--- config.mk ---
export PLATFORM = asap7
export DESIGN_NAME = lpif_tx_arbiter_flat
export DESIGN_NICKNAME = d
export VERILOG_FILES = /design/src/rtl/lpif_tx_arbiter_if.sv /design/src/rtl/lpif_tx_arbiter.sv /design/src/flat_wrapper.sv
export SDC_FILE = /design/constraint.sdc
export NUM_CORES = 1
export LEC_CHECK = 0
export BUFFER_PORTS_ARGS = -buffer_cell BUFx4_ASAP7_75t_R
export CORE_MARGIN = 3
export CORE_UTILIZATION = 52
export CORNER = TC
export DETAILED_ROUTE_END_ITERATION = 6
export GPL_TIMING_DRIVEN = 0
export HOLD_SLACK_MARGIN = 8.0
export PLACE_DENSITY_LB_ADDON = 0.12
export SLEW_MARGIN = 20
export SYNTH_ARGS = -nofsm -noshare
export SYNTH_HDL_FRONTEND = slang
export SYNTH_SLANG_ARGS = --single-unit
--- constraint.sdc ---
# times in ps, capacitances in fF
create_clock -name clk -period 470 [get_ports clk]
set_input_delay 94 -clock clk [delete_from_list [all_inputs] [get_ports clk]]
set_output_delay 94 -clock clk [all_outputs]
set_load 1 [all_outputs]
--- src/rtl/lpif_tx_arbiter_if.sv ---
// lpif_tx_arbiter_if: LPIF transmit bundle between packet generators, arbiter and PHY.
// Signals: TLP source (tlp_data/valid/req/last, tlp_gnt), DLLP source (dllp_data/valid/req, dllp_gnt),
// LPIF side (data/valid/irdy, trdy), stall handshake (stall_req/stall_ack), link_up, tlp_abort,
// packet counters (tlp_pkt_cnt/dllp_pkt_cnt). slave = arbiter view, master = environment view.
interface lpif_tx_arbiter_if #(
    parameter int DATA_BYTES = 8
);
    logic [DATA_BYTES*8-1:0] tlp_data;
    logic [DATA_BYTES-1:0]   tlp_valid;
    logic                    tlp_req;
    logic                    tlp_last;
    logic                    tlp_gnt;
    logic [DATA_BYTES*8-1:0] dllp_data;
    logic [DATA_BYTES-1:0]   dllp_valid;
    logic                    dllp_req;
    logic                    dllp_gnt;
    logic [DATA_BYTES*8-1:0] data;
    logic [DATA_BYTES-1:0]   valid;
    logic                    irdy;
    logic                    trdy;
    logic                    stall_req;
    logic                    stall_ack;
    logic                    link_up;
    logic                    tlp_abort;
    logic [15:0]             tlp_pkt_cnt;
    logic [15:0]             dllp_pkt_cnt;

    modport slave (
        input  tlp_data, tlp_valid, tlp_req, tlp_last, dllp_data, dllp_valid, dllp_req,
               trdy, stall_req, link_up,
        output tlp_gnt, dllp_gnt, data, valid, irdy, stall_ack, tlp_abort, tlp_pkt_cnt, dllp_pkt_cnt
    );

    modport master (
        output tlp_data, tlp_valid, tlp_req, tlp_last, dllp_data, dllp_valid, dllp_req,
               trdy, stall_req, link_up,
        input  tlp_gnt, dllp_gnt, data, valid, irdy, stall_ack, tlp_abort, tlp_pkt_cnt, dllp_pkt_cnt
    );
endinterface

--- src/rtl/lpif_tx_arbiter.sv ---
// lpif_tx_arbiter: shares one LPIF transmit beat between a TLP source and a DLLP source.
// Ports: clk (LPIF clock), reset (async, active low), bus (lpif_tx_arbiter_if.slave: source
// handshakes, registered LPIF data/valid/irdy with trdy backpressure, stall_req/stall_ack,
// link_up, tlp_abort, packet counters).
// Optional macro LPIF_TX_PERF_CNT_EN enables the saturating tlp/dllp packet counters;
// without it both counter ports read 0.
module lpif_tx_arbiter #(
    parameter int DATA_BYTES     = 8,
    parameter int DLLP_BURST_MAX = 4
) (
    input logic              clk,
    input logic              reset,
    lpif_tx_arbiter_if.slave bus
);
    localparam logic [1:0] S_IDLE       = 2'd0;
    localparam logic [1:0] S_TLP        = 2'd1;
    localparam logic [1:0] S_STALL_WAIT = 2'd2;
    localparam logic [1:0] S_STALLED    = 2'd3;
    localparam logic [3:0] BURST        = 4'(DLLP_BURST_MAX);

    logic [1:0]              state, state_nx;
    logic [3:0]              streak;
    logic                    idle_arb, cap, sel_dllp, tlp_gnt, dllp_gnt;
    logic                    irdy_q, abort_q;
    logic [DATA_BYTES*8-1:0] data_q;
    logic [DATA_BYTES-1:0]   valid_q;

    // DLLPs win at a packet boundary unless a waiting TLP has already seen a full DLLP burst.
    always_comb begin
        idle_arb = state == S_IDLE && !bus.stall_req;
        cap      = reset && bus.link_up && (!irdy_q || bus.trdy) && (idle_arb || state == S_TLP);
        sel_dllp = idle_arb && bus.dllp_req && !(bus.tlp_req && streak == BURST);
        tlp_gnt  = cap && !sel_dllp && bus.tlp_req;
        dllp_gnt = cap && sel_dllp;
    end

    // A DLLP grant never leaves IDLE, so a separate DLLP state is never occupied.
    always_comb begin
        state_nx = state;
        case (state)
            S_IDLE:       state_nx = bus.stall_req ? S_STALL_WAIT : (tlp_gnt && !bus.tlp_last) ? S_TLP : S_IDLE;
            S_TLP:        state_nx = (tlp_gnt && bus.tlp_last) ? (bus.stall_req ? S_STALL_WAIT : S_IDLE) : S_TLP;
            S_STALL_WAIT: state_nx = !bus.stall_req ? S_IDLE : !irdy_q ? S_STALLED : S_STALL_WAIT;
            default:      state_nx = bus.stall_req ? S_STALLED : S_IDLE;
        endcase
        if (!bus.link_up) state_nx = S_IDLE;
    end

    always_ff @(posedge clk or negedge reset) begin
        if (!reset) begin
            state   <= S_IDLE;
            streak  <= '0;
            irdy_q  <= 1'b0;
            data_q  <= '0;
            valid_q <= '0;
            abort_q <= 1'b0;
        end else begin
            state   <= state_nx;
            abort_q <= !bus.link_up && state == S_TLP;
            if (!bus.link_up || tlp_gnt) streak <= '0;
            else if (dllp_gnt && streak != BURST) streak <= streak + 4'd1;
            if (!bus.link_up) begin
                irdy_q  <= 1'b0;
                data_q  <= '0;
                valid_q <= '0;
            end else if (tlp_gnt) begin
                irdy_q  <= 1'b1;
                data_q  <= bus.tlp_data;
                valid_q <= bus.tlp_valid;
            end else if (dllp_gnt) begin
                irdy_q  <= 1'b1;
                data_q  <= bus.dllp_data;
                valid_q <= bus.dllp_valid;
            end else if (bus.trdy) begin
                irdy_q  <= 1'b0;
            end
        end
    end

    assign bus.tlp_gnt   = tlp_gnt;
    assign bus.dllp_gnt  = dllp_gnt;
    assign bus.irdy      = irdy_q;
    assign bus.data      = data_q;
    assign bus.valid     = valid_q;
    assign bus.stall_ack = state == S_STALLED;
    assign bus.tlp_abort = abort_q;

`ifdef LPIF_TX_PERF_CNT_EN
    logic [15:0] tlp_cnt, dllp_cnt;

    always_ff @(posedge clk or negedge reset) begin
        if (!reset) begin
            tlp_cnt  <= '0;
            dllp_cnt <= '0;
        end else begin
            if (tlp_gnt && bus.tlp_last && tlp_cnt != 16'hFFFF) tlp_cnt <= tlp_cnt + 16'd1;
            if (dllp_gnt && dllp_cnt != 16'hFFFF) dllp_cnt <= dllp_cnt + 16'd1;
        end
    end

    assign bus.tlp_pkt_cnt  = tlp_cnt;
    assign bus.dllp_pkt_cnt = dllp_cnt;
`else
    assign bus.tlp_pkt_cnt  = '0;
    assign bus.dllp_pkt_cnt = '0;
`endif
endmodule
--- src/flat_wrapper.sv ---
// flat-port wrapper written by rule: the top's interface ports become plain ports
module lpif_tx_arbiter_flat 
#(
    parameter int DATA_BYTES     = 8,
    parameter int DLLP_BURST_MAX = 4
)
  (clk, reset, bus_tlp_data, bus_tlp_valid, bus_tlp_req, bus_tlp_last, bus_dllp_data, bus_dllp_valid, bus_dllp_req, bus_trdy, bus_stall_req, bus_link_up, bus_tlp_gnt, bus_dllp_gnt, bus_data, bus_valid, bus_irdy, bus_stall_ack, bus_tlp_abort, bus_tlp_pkt_cnt, bus_dllp_pkt_cnt);
  lpif_tx_arbiter_if #(.DATA_BYTES(DATA_BYTES)) bus_i ();
  input logic clk;
  input logic reset;
  input wire logic [$bits(bus_i.tlp_data)-1:0] bus_tlp_data;
  input wire logic [$bits(bus_i.tlp_valid)-1:0] bus_tlp_valid;
  input wire logic [$bits(bus_i.tlp_req)-1:0] bus_tlp_req;
  input wire logic [$bits(bus_i.tlp_last)-1:0] bus_tlp_last;
  input wire logic [$bits(bus_i.dllp_data)-1:0] bus_dllp_data;
  input wire logic [$bits(bus_i.dllp_valid)-1:0] bus_dllp_valid;
  input wire logic [$bits(bus_i.dllp_req)-1:0] bus_dllp_req;
  input wire logic [$bits(bus_i.trdy)-1:0] bus_trdy;
  input wire logic [$bits(bus_i.stall_req)-1:0] bus_stall_req;
  input wire logic [$bits(bus_i.link_up)-1:0] bus_link_up;
  output wire logic [$bits(bus_i.tlp_gnt)-1:0] bus_tlp_gnt;
  output wire logic [$bits(bus_i.dllp_gnt)-1:0] bus_dllp_gnt;
  output wire logic [$bits(bus_i.data)-1:0] bus_data;
  output wire logic [$bits(bus_i.valid)-1:0] bus_valid;
  output wire logic [$bits(bus_i.irdy)-1:0] bus_irdy;
  output wire logic [$bits(bus_i.stall_ack)-1:0] bus_stall_ack;
  output wire logic [$bits(bus_i.tlp_abort)-1:0] bus_tlp_abort;
  output wire logic [$bits(bus_i.tlp_pkt_cnt)-1:0] bus_tlp_pkt_cnt;
  output wire logic [$bits(bus_i.dllp_pkt_cnt)-1:0] bus_dllp_pkt_cnt;
  assign bus_i.tlp_data = bus_tlp_data;
  assign bus_i.tlp_valid = bus_tlp_valid;
  assign bus_i.tlp_req = bus_tlp_req;
  assign bus_i.tlp_last = bus_tlp_last;
  assign bus_i.dllp_data = bus_dllp_data;
  assign bus_i.dllp_valid = bus_dllp_valid;
  assign bus_i.dllp_req = bus_dllp_req;
  assign bus_i.trdy = bus_trdy;
  assign bus_i.stall_req = bus_stall_req;
  assign bus_i.link_up = bus_link_up;
  assign bus_tlp_gnt = bus_i.tlp_gnt;
  assign bus_dllp_gnt = bus_i.dllp_gnt;
  assign bus_data = bus_i.data;
  assign bus_valid = bus_i.valid;
  assign bus_irdy = bus_i.irdy;
  assign bus_stall_ack = bus_i.stall_ack;
  assign bus_tlp_abort = bus_i.tlp_abort;
  assign bus_tlp_pkt_cnt = bus_i.tlp_pkt_cnt;
  assign bus_dllp_pkt_cnt = bus_i.dllp_pkt_cnt;
  lpif_tx_arbiter #(.DATA_BYTES(DATA_BYTES), .DLLP_BURST_MAX(DLLP_BURST_MAX)) u_core (.clk(clk), .reset(reset), .bus(bus_i));
endmodule
==> out/qor.yml, run 1 <==
critical_path:
  crit_path_max_fanout: 82
  worstSetupStartpointType: "primary input"
  rr_worst_depth: 6
  required_ps: 376
  worstSetupEndpointType: "primary output"
  worstPathArrival_ps: 363
  critPathKind: "primary input to primary output"
die:
  num_io_pins: 261
  die_h_um: 17.35
  die_width_um: 17.35
  core_um2: 124.9
  rows: 41
  die_area_um2: 301.0
  initial_core_util: 0.5361
synth:
  synth_area_leaders: "DFFASRHQNx1 (45%), AO221x1 (16%), AND3x1 (10%)"
  synth_comb_area_leader: "simple AND/OR/NAND/NOR gates"
  ys_seq_elements: 80
  netlist_area_um2: 66.98
  synth.avg_cell_area_um2: 0.1364
  synth-xor-area-share: 0.007183
  synthCells: 491
  ys_warn_count: 1
  yosys.area_share.simple: 0.2170
  synth_top_area_share: 0.4528
  synth_top_area_cell: "DFFASRHQNx1"
  seq_area_frac_synth: 0.4528
  synth_compound_area_frac: 0.1768
  synth_cell_types: 24
  synthAdderAreaFrac: 0
clock_tree:
  cts_tree: "built"
  path_clk_slew_ps: 23
  clock-sinks: 80
  numCtsBuffers: 9
  cts-hold-fix-buffers: 0
  htreeDepth: 3
  cts.path.max_buffers: 2
  clockRootBuffer: "BUFx4"
  clock_latency_ps: 62
drt:
  first_iter_violations: 224
  vias_per_cell: 6.631
  dr_total_vias: 6120
  first_pass_iters: 6
  drt_drc_violations_left: 0
  wl_per_cell_um: 2.596
  antenna_left: 0
  wirelength_um: 2396
placement:
  place_ws_ps: -32.61
  gp_congestion: 0.5720
  port_buffers: 227
  hpwl_um: 1994
timing:
  rsz0062_at_grt: "false"
  setup_viol: 0
  min_period_over_period: 0.9718
  hold_violations: 0
  relSlewSlack: 0.5112
  fin_crit_ps: 456.7
  worst_pin_slew_ps: 156.4
  setup_ws_ps: 13.27
  fmax_ghz: 2.189
  drv_slew: 0
  finalSetupTns_ps: 0
  finalClockSkew_ps: 3.500
grt:
  grt_first_pass_wirelength_um: 3443
  grt_use_total: 0.09203
  grt_start_max_net_pins: 83
  grt_pass1_vias: 5831
  grt.overflow.total: 0
job:
  maxCapViolations: 0
cells_and_area:
  area_delta_synth_final_pct: 47.91
  final_cell_mix: "BUFx4 (235), INVx1 (82), DFFASRHQNx1 (80), TIEHIx1 (80), AND3x1 (79)"
  layout_commonest_cell: "BUFx4"
  fillers: 650
  final_layout_size_suffix_gt1_frac: 0.4756
  num_antenna_cells: 0
  layout.nets: 991
pwr:
  ir_worst_vdd_mv: 2.634
  leakage_nw: 89.21
  power.density_mw_per_mm2: 4016
hold_path:
  min_path_type: "primary input to async pin"
outcome:
  status: "completed"
[worst paths after layout]
kind,end,from,slack (ps)
setup reg to reg,u_core.bus.data[58],u_core.state[1],142
hold / removal,u_core.bus.data[27],reset,27
max in group asynchronous,u_core.bus.data[3],reset,389
min in group clk,u_core.state[1],bus_stall_req,56
hold reg to reg,u_core.bus.tlp_abort,u_core.state[1],86
setup / recovery,bus_tlp_gnt,reset,13
[worst max-delay path: stages]
cell and delay [ps]:
BUFx10 26, NAND2x1 18, OR5x1 49, AO21x2 37, INVx2 15, BUFx6f 23, BUFx3 27, BUFx4 28
[report_power, final]
| part | switching, W | total (W) | internal, W |
|---|---|---|---|
| Combinational | 0.0000518 | 0.000129 | 0.0000770 |
| Clock | 0.0000632 | 0.000123 | 0.0000596 |
| Sequential | 0.00000440 | 0.000146 | 0.000142 |
[flip-flops by register name, indices dropped and copies added, names as in the netlist]
register and flops:
u_core.bus.irdy 1, u_core.bus.data 64, u_core.state 2, u_core.bus.valid 8, u_core.bus.tlp_abort 1, u_core.streak 4
[metrics by stage]
stage,instances,util,power (W),hold WS [ps],area (µm²)
final,923,0.7930,0.0003979,27.43,99.07
after global routing,923,0.7930,0.0004113,25.13,99.07
after CTS,923,0.7919,0.0003981,42.36,98.94
after detailed placement,910,0.7792,0.0002781,86.03,97.35
after global placement,910,0.7792,0.0002764,84.14,97.35
after floorplan,601,-,0.0002083,72.84,71.79
[cell usage after synthesis]
cell type     n
BUFx2        61
OR4x1         1
OAI21x1       1
TIELOx1       1
AND5x1        1
NOR2x1        3
INVx1        83
AO21x2        1
OA21x2        1
OR5x1         1
AND3x1       79
NAND2x1       3
AND4x1        2
AND2x2       75
OA211x2       5
DFFASRHQNx1  80
AO221x1      73
INVx2         1
TIEHIx1       1
AO21x1        2
XNOR2x2       3
BUFx6f        9
BUFx3         3
AOI21x1       1
[logic make-up after synthesis]
family                 after synthesis
XOR/XNOR                             3
buffers and inverters              157
flip-flops                          80
AND/OR/NAND/NOR                    165
AO/OA/AOI/OAI                       84
other                                2
[layer usage]
metal / routed length [µm] / global-route usage / share of wire / up-vias
M3: 948 / 0.1548 / 0.40 / 583
M4: 446 / 0.07502 / 0.19 / 169
M1: - / - / - / 2224
M7: 0 / 0 / 0 / -
M5: 314 / 0.07222 / 0.13 / 2
M6: 0 / 0 / 0 / 0
M2: 687 / 0.1609 / 0.29 / 3142
[layout make-up]
| type | instances | area (µm²) | share of cell area |
|---|---|---|---|
| tap | 82 | 2.391 | 0.02414 |
| timing repair buffer | 227 | 23.27 | 0.2349 |
| tie | 112 | 4.899 | 0.04945 |
| clock buffer | 13 | 1.545 | 0.01560 |
| multi-input combinational | 252 | 26.86 | 0.2711 |
| inverter | 84 | 3.703 | 0.03738 |
| sequential | 80 | 30.33 | 0.3061 |
| buffer | 73 | 6.080 | 0.06137 |
[repair_timing]
item / 4_1_cts / 5_1_grt
setup buffers: 0 / 0
endpoints found under the setup margin: 1 / 1
resized for setup: 3 / 4
Note: power is estimated with default switching activity, not from simulation.
==> run 2, diff against run 1 <==
--- a/config.mk
+++ b/config.mk
@@ -7,12 +7,13 @@
 export LEC_CHECK = 0
 export BUFFER_PORTS_ARGS = -buffer_cell BUFx4_ASAP7_75t_R
 export CORE_MARGIN = 3
-export CORE_UTILIZATION = 52
+export CORE_UTILIZATION = 48
 export CORNER = TC
 export DETAILED_ROUTE_END_ITERATION = 6
 export GPL_TIMING_DRIVEN = 0
 export HOLD_SLACK_MARGIN = 8.0
 export PLACE_DENSITY_LB_ADDON = 0.12
+export REMOVE_ABC_BUFFERS = 1
 export SLEW_MARGIN = 20
 export SYNTH_ARGS = -nofsm -noshare
 export SYNTH_HDL_FRONTEND = slang
==> constraint.sdc (replaced) <==
# times in ps, capacitances in fF
create_clock -name clk -period 490 [get_ports clk]
set_input_delay 98 -clock clk [delete_from_list [all_inputs] [get_ports clk]]
set_output_delay 98 -clock clk [all_outputs]
set_load 1 [all_outputs]
==> out/qor.yml, run 2 (synthesis results as in run 1) <==
outcome:
  status: "completed"
grt:
  grt_use_total: 0.08736  # -0.004673
  grt_pass1_vias: 5673  # -2.7%
  grt.overflow.total: 0  # unchanged
  grt_first_pass_wirelength_um: 3418  # -0.73%
  grt_start_max_net_pins: 83  # unchanged
timing:
  drv_slew: 0  # unchanged
  setup_viol: 0  # unchanged
  min_period_over_period: 0.9679
  fin_crit_ps: 474.3
  rsz0062_at_grt: "false"
  finalClockSkew_ps: 3.927  # +0.4268 ps
  finalSetupTns_ps: 0  # unchanged
  setup_ws_ps: 15.73  # +2.460 ps
  worst_pin_slew_ps: 139.5  # -16.92 ps
  hold_violations: 0  # unchanged
  fmax_ghz: 2.108
  relSlewSlack: 0.5640  # +0.05288
pwr:
  internal_power_w: 0.0002741  # -1.6%
  leakage_nw: 85.82  # -3.8%
  sequentialPowerShare: 0.359  # -0.009
  p_comb_frac: 0.301  # -0.023
  ir_worst_vdd_mv: 1.692  # -36%
  swShare: 0.2988  # -0.001069
  pwr-share-clk: 0.340  # +0.031
  switching_power_w: 0.0001169  # -2.1%
  power.density_mw_per_mm2: 4063  # +1.2%
die:
  die_width_um: 17.81  # +2.7%
  core_um2: 133.5  # +6.8%
  num_io_pins: 261  # unchanged
  die_area_um2: 317.3  # +5.4%
  rows: 42  # +2.4%
  die_h_um: 17.81  # +2.7%
  initial_core_util: 0.5018  # -0.03437
critical_path:
  worstSetupEndpointType: "primary output"
  rrSetupSlack_ps: 123  # -19 ps
  worstPathArrival_ps: 376  # +14 ps
  worstSetupStartpointType: "primary input"
  crit_path_top_delay_cell: "OR5x1"
  cp_cell_sequence: "BUFx8, NAND2x1, OR5x1, AO21x2, BUFx16f, INVx3, BUFx4"
  slowest_delay_ps: 55  # +6 ps
  critPathKind: "primary input to primary output"
  crit_path_max_fanout: 82  # unchanged
  r2r-end: "u_core.state[0]"
  timing.rr.start: "u_core.state[0]"
  rr_worst_depth: 8  # +2
  required_ps: 392  # +16 ps
drt:
  first_pass_iters: 4  # -2
  drt_drc_violations_left: 0  # unchanged
  vias_per_cell: 6.728  # +1.5%
  antenna_left: 0  # unchanged
  wirelength_um: 2377  # -0.79%
  dr_total_vias: 5853  # -4.4%
  wl_per_cell_um: 2.732  # +5.3%
  first_iter_violations: 278  # +24%
cells_and_area:
  final_cell_mix: "BUFx4 (235), INVx1 (82), DFFASRHQNx1 (80), TIEHIx1 (80), AND3x1 (79)"
  fillers: 720  # +11%
  area_delta_synth_final_pct: 43.69
  final_layout_size_suffix_gt1_frac: 0.4377  # -0.03797
  num_antenna_cells: 0  # unchanged
  layout.nets: 933  # -5.9%
  largest_reg_flops: 64  # unchanged
  layout_commonest_cell: "BUFx4"
clock_tree:
  path_clk_slew_ps: 23  # about the same
  htreeDepth: 3  # unchanged
  clockRootBuffer: "BUFx4"
  clock_latency_ps: 63  # +2 ps
  cts-hold-fix-buffers: 0  # unchanged
  numCtsBuffers: 9  # unchanged
  clock-sinks: 80  # unchanged
  cts_tree: "built"
  cts.path.max_buffers: 2  # unchanged
placement:
  hpwl_um: 1903  # -4.6%
  port_buffers: 228  # +0.44%
  place_ws_ps: -51.63  # -19.01 ps
  gp_congestion: 0.5441  # -4.9%
job:
  maxCapViolations: 0  # unchanged
hold_path:
  min_path_type: "primary input to async pin"
==> run 2: cell count changes in the layout (fill, tap and decap cells not counted) <==
| cell | before | now |
|---|---|---|
| BUFx12f | 0 | 2 |
| BUFx12 | 0 | 1 |
| BUFx16f | 0 | 3 |
| INVx2 | 2 | 1 |
| BUFx2 | 62 | 2 |
| BUFx8 | 2 | 3 |
| INVx3 | 0 | 2 |
| BUFx6f | 10 | 6 |
| AO21x1 | 2 | 3 |
==> run 2: worst max-delay path by stage <==
| stage | end | start | slack (ps) | depth (start not counted) |
|---|---|---|---|---|
| floorplan | u_core.state[0] | bus_stall_req | -69 | 6 |
| global placement | bus_tlp_gnt | reset | -361 | 6 |
| detailed placement | bus_tlp_gnt | reset | -52 | 7 |
| CTS | bus_tlp_gnt | reset | 2 | 7 |
| global route | bus_tlp_gnt | reset | 24 | 7 |
| finish | bus_tlp_gnt | reset | 16 | 7 |
==> run 2: per-layer routing <==
layer  wire, µm  global-route usage  vias to the layer above
M5          316             0.07098                        0
M7            0                   0                        -
M2          692              0.1531                     3015
M1            -                   -                     2113
M6            0                   0                        0
M4          505             0.08692                      161
M3          863              0.1325                      564
==> run 2: timing repair <==
item,CTS,global route
resized for setup,7,1
cloned,1,0
setup buffers,0,2
endpoints found under the setup margin,1,1
==> run 2: critical path, delay by kind of cell <==
kind                   cells  cell delay, ps
buffers and inverters      4             131
and+or+nand+nor            2              71
AOI/OAI and AO/OA          1              35
==> run 2: power by group through the flow <==
stage / Clock (W) / Combinational, W / Sequential, W
5_1_grt: 0.000140 / 0.000124 / 0.000141
6_report: 0.000133 / 0.000118 / 0.000140
3_3_place_gp: 0 / 0.000113 / 0.000144
4_1_cts: 0.000134 / 0.000118 / 0.000140
3_5_place_dp: 0 / 0.000117 / 0.000144
2_1_floorplan: 0 / 0.0000452 / 0.000144
==> run 2: final cells by class <==
| class | instances | area (µm²) | area share |
|---|---|---|---|
| sequential | 80 | 30.33 | 0.3151 |
| multi-input combinational | 253 | 26.94 | 0.2800 |
| timing repair buffer | 241 | 26.01 | 0.2703 |
| tie | 112 | 4.899 | 0.05090 |
| inverter | 84 | 3.718 | 0.03863 |
| tap | 84 | 2.449 | 0.02545 |
| clock buffer | 15 | 1.823 | 0.01894 |
| clock inverter | 1 | 0.07290 | 0.0007575 |
==> run 2: through the flow <==
stage                       util  power [W]  std cells  hold WS, ps  cell area [µm²]
after floorplan                -  0.0001888        528        76.84            65.77
after global placement    0.6853  0.0002567        840        83.35            91.49
after detailed placement  0.7038  0.0002611        851        83.88            93.95
after CTS                 0.7195  0.0003923        868        45.94            96.05
after global routing      0.7209  0.0004055        870        43.06            96.24
final                     0.7209  0.0003911        870        37.75            96.24
==> run 3, diff against run 2 <==
--- a/config.mk
+++ b/config.mk
@@ -5,7 +5,7 @@
 export SDC_FILE = /design/constraint.sdc
 export NUM_CORES = 1
 export LEC_CHECK = 0
-export BUFFER_PORTS_ARGS = -buffer_cell BUFx4_ASAP7_75t_R
+export BUFFER_PORTS_ARGS = -buffer_cell BUFx2_ASAP7_75t_R
 export CORE_MARGIN = 3
 export CORE_UTILIZATION = 48
 export CORNER = TC
==> out/qor.yml, run 3 (synthesis results as in run 1) <==
critical_path:
  critPathKind: "primary input to primary output"
  cp_cell_sequence: "BUFx6f, NAND2x1, OR5x1, AO21x2, BUFx16f, INVx11, BUFx16f, BUFx6f"
  worstPathArrival_ps: 389  # +13 ps
  crit_path_end: "bus_tlp_gnt"
  worstSetupEndpointType: "primary output"
  crit_path_max_fanout: 81  # -1.2%
  rr_worst_depth: 8  # unchanged
  cp-startpoint: "bus_link_up"
  timing.rr.start: "u_core.state[0]"
  required_ps: 392  # about the same
  crit_cells: 8  # +1
  critical_path_buf_inv_count: 5  # +1
  path_delay_family: "buffers and inverters"
  worstSetupStartpointType: "primary input"
  crit_path_top_delay_cell: "OR5x1"
  r2r-end: "u_core.state[0]"
  rrSetupSlack_ps: 120  # -3 ps
  slowest_delay_ps: 49  # -6 ps
drt:
  first_iter_violations: 261  # -6.1%
  first_pass_iters: 4  # unchanged
  dr_total_vias: 5906  # +0.91%
  wl_m4_um: 549  # +8.7%
  drt_drc_violations_left: 0  # unchanged
  wirelength_um: 2361  # -0.67%
  antenna_left: 0  # unchanged
  wl_per_cell_um: 2.714  # -0.67%
  vias_per_cell: 6.789  # +0.91%
  wl_m3_um: 830  # -3.8%
  wl_m2_um: 663  # -4.2%
placement:
  dp_cells: 852  # +0.12%
  gp_congestion: 0.5412  # -0.53%
  port_buffers: 228  # unchanged
  place_ws_ps: -135.6  # -83.96 ps
  hpwl_um: 1894  # -0.45%
cells_and_area:
  fin_util: 0.6717  # -0.04926
  largest_reg_flops: 64  # unchanged
  area_delta_synth_final_pct: 33.87
  stdcell_count: 870  # unchanged
  num_antenna_cells: 0  # unchanged
  final_cell_mix: "BUFx2 (230), INVx1 (82), DFFASRHQNx1 (80), TIEHIx1 (80), AND3x1 (79)"
  final_layout_size_suffix_gt1_frac: 0.4377  # unchanged
  layout_commonest_cell: "BUFx2"
  layout.nets: 934  # +0.11%
  seq_area_um2: 30.33  # unchanged
  fillers: 727  # +0.97%
  multiInputGateArea_um2: 26.94  # unchanged
timing:
  finalClockSkew_ps: 3.858  # -0.06912 ps
  relSlewSlack: 0.4362  # -0.1278
  worst_pin_slew_ps: 180.4  # +40.90 ps
  fmax_ghz: 2.053  # -2.6%
  min_period_over_period: 0.9939  # +0.02604
  holdWs_ps: 21.74  # -16.00 ps
  hold_violations: 0  # unchanged
  rsz0062_at_grt: "false"
  setup_viol: 0  # unchanged
  setup_ws_ps: 2.968  # -12.76 ps
  drv_slew: 0  # unchanged
  fin_crit_ps: 487.0  # +12.76 ps
grt:
  grt_start_max_net_pins: 82  # -1.2%
  grt_pass1_vias: 5618  # -0.97%
  grt_use_total: 0.08658  # -0.0007755
  grt.overflow.total: 0  # unchanged
  grt_first_pass_wirelength_um: 3397  # -0.61%
die:
  die_area_um2: 317.3  # unchanged
  initial_core_util: 0.5018  # unchanged
  rows: 42  # unchanged
  die_width_um: 17.81  # unchanged
  core_um2: 133.5  # unchanged
  die_h_um: 17.81  # unchanged
  num_io_pins: 261  # unchanged
clock_tree:
  path_clk_slew_ps: 24  # about the same
  cts_tree: "built"
  numCtsBuffers: 9  # unchanged
  cts.path.max_buffers: 2  # unchanged
  clock_latency_ps: 63  # about the same
  clock-sinks: 80  # unchanged
  clockRootBuffer: "BUFx4"
  htreeDepth: 3  # unchanged
job:
  maxCapViolations: 0  # unchanged
pwr:
  ir_worst_vdd_mv: 1.658  # -2.0%
  p_total_w: 0.0003541  # -9.5%
  power.density_mw_per_mm2: 3949  # -2.8%
  leakage_nw: 71.61  # -17%
hold_path:
  min_path_type: "primary input to async pin"
outcome:
  status: "completed"
==> run 3: changes by cell type in the layout (fill, tap and decap cells not counted), sizes merged <==
| cell | change |
|---|---|
| INV | -1 |
| BUF | +1 |
==> run 3: repair_timing <==
action,CTS,global route
setup buffers,3,0
cloned,2,0
setup endpoints to repair,1,1
resized for setup,15,5
hold buffers,0,0
pin swaps,1,0
==> run 3: metrics by stage <==
stage	setup TNS (ps)	area, µm²
6_report	0	89.67
5_1_grt	0	89.67
3_5_place_dp	-3474	87.80
2_1_floorplan	-3504	65.77
4_1_cts	0	90.05
3_3_place_gp	-26507	84.84
==> run 3: how the worst min path moves through the flow <==
stage / from / endpoint
finish: reset / u_core.bus.data[36]
global route: reset / u_core.bus.data[36]
CTS: reset / u_core.bus.data[36]
detailed placement: u_core.state[1] / u_core.bus.tlp_abort
global placement: u_core.state[1] / u_core.bus.tlp_abort
floorplan: reset / u_core.bus.data[0]
==> run 3: layout make-up <==
type,count,share of cell area
flip-flops and latches,80,0.3382
tie cells,112,0.05463
well taps,84,0.02732
multi-input cells,253,0.3005
inverters,84,0.04276
repair buffers,242,0.2200
clock buffers,15,0.01659
==> run 3: power breakdown <==
part           internal (W)  total (W)  switching [W]
Clock             0.0000515   0.000114      0.0000624
Sequential         0.000136   0.000140     0.00000434
Combinational     0.0000512  0.0000997      0.0000485
Total              0.000239   0.000354       0.000115
==> run 3: per-layer routing <==
layer	vias up	share of wire	track usage
M1	2114	-	-
M2	3031	0.28	0.1442
M3	594	0.35	0.1293
M4	167	0.23	0.09582
M5	0	0.13	0.07161
M6	0	0	0
M7	-	0	0
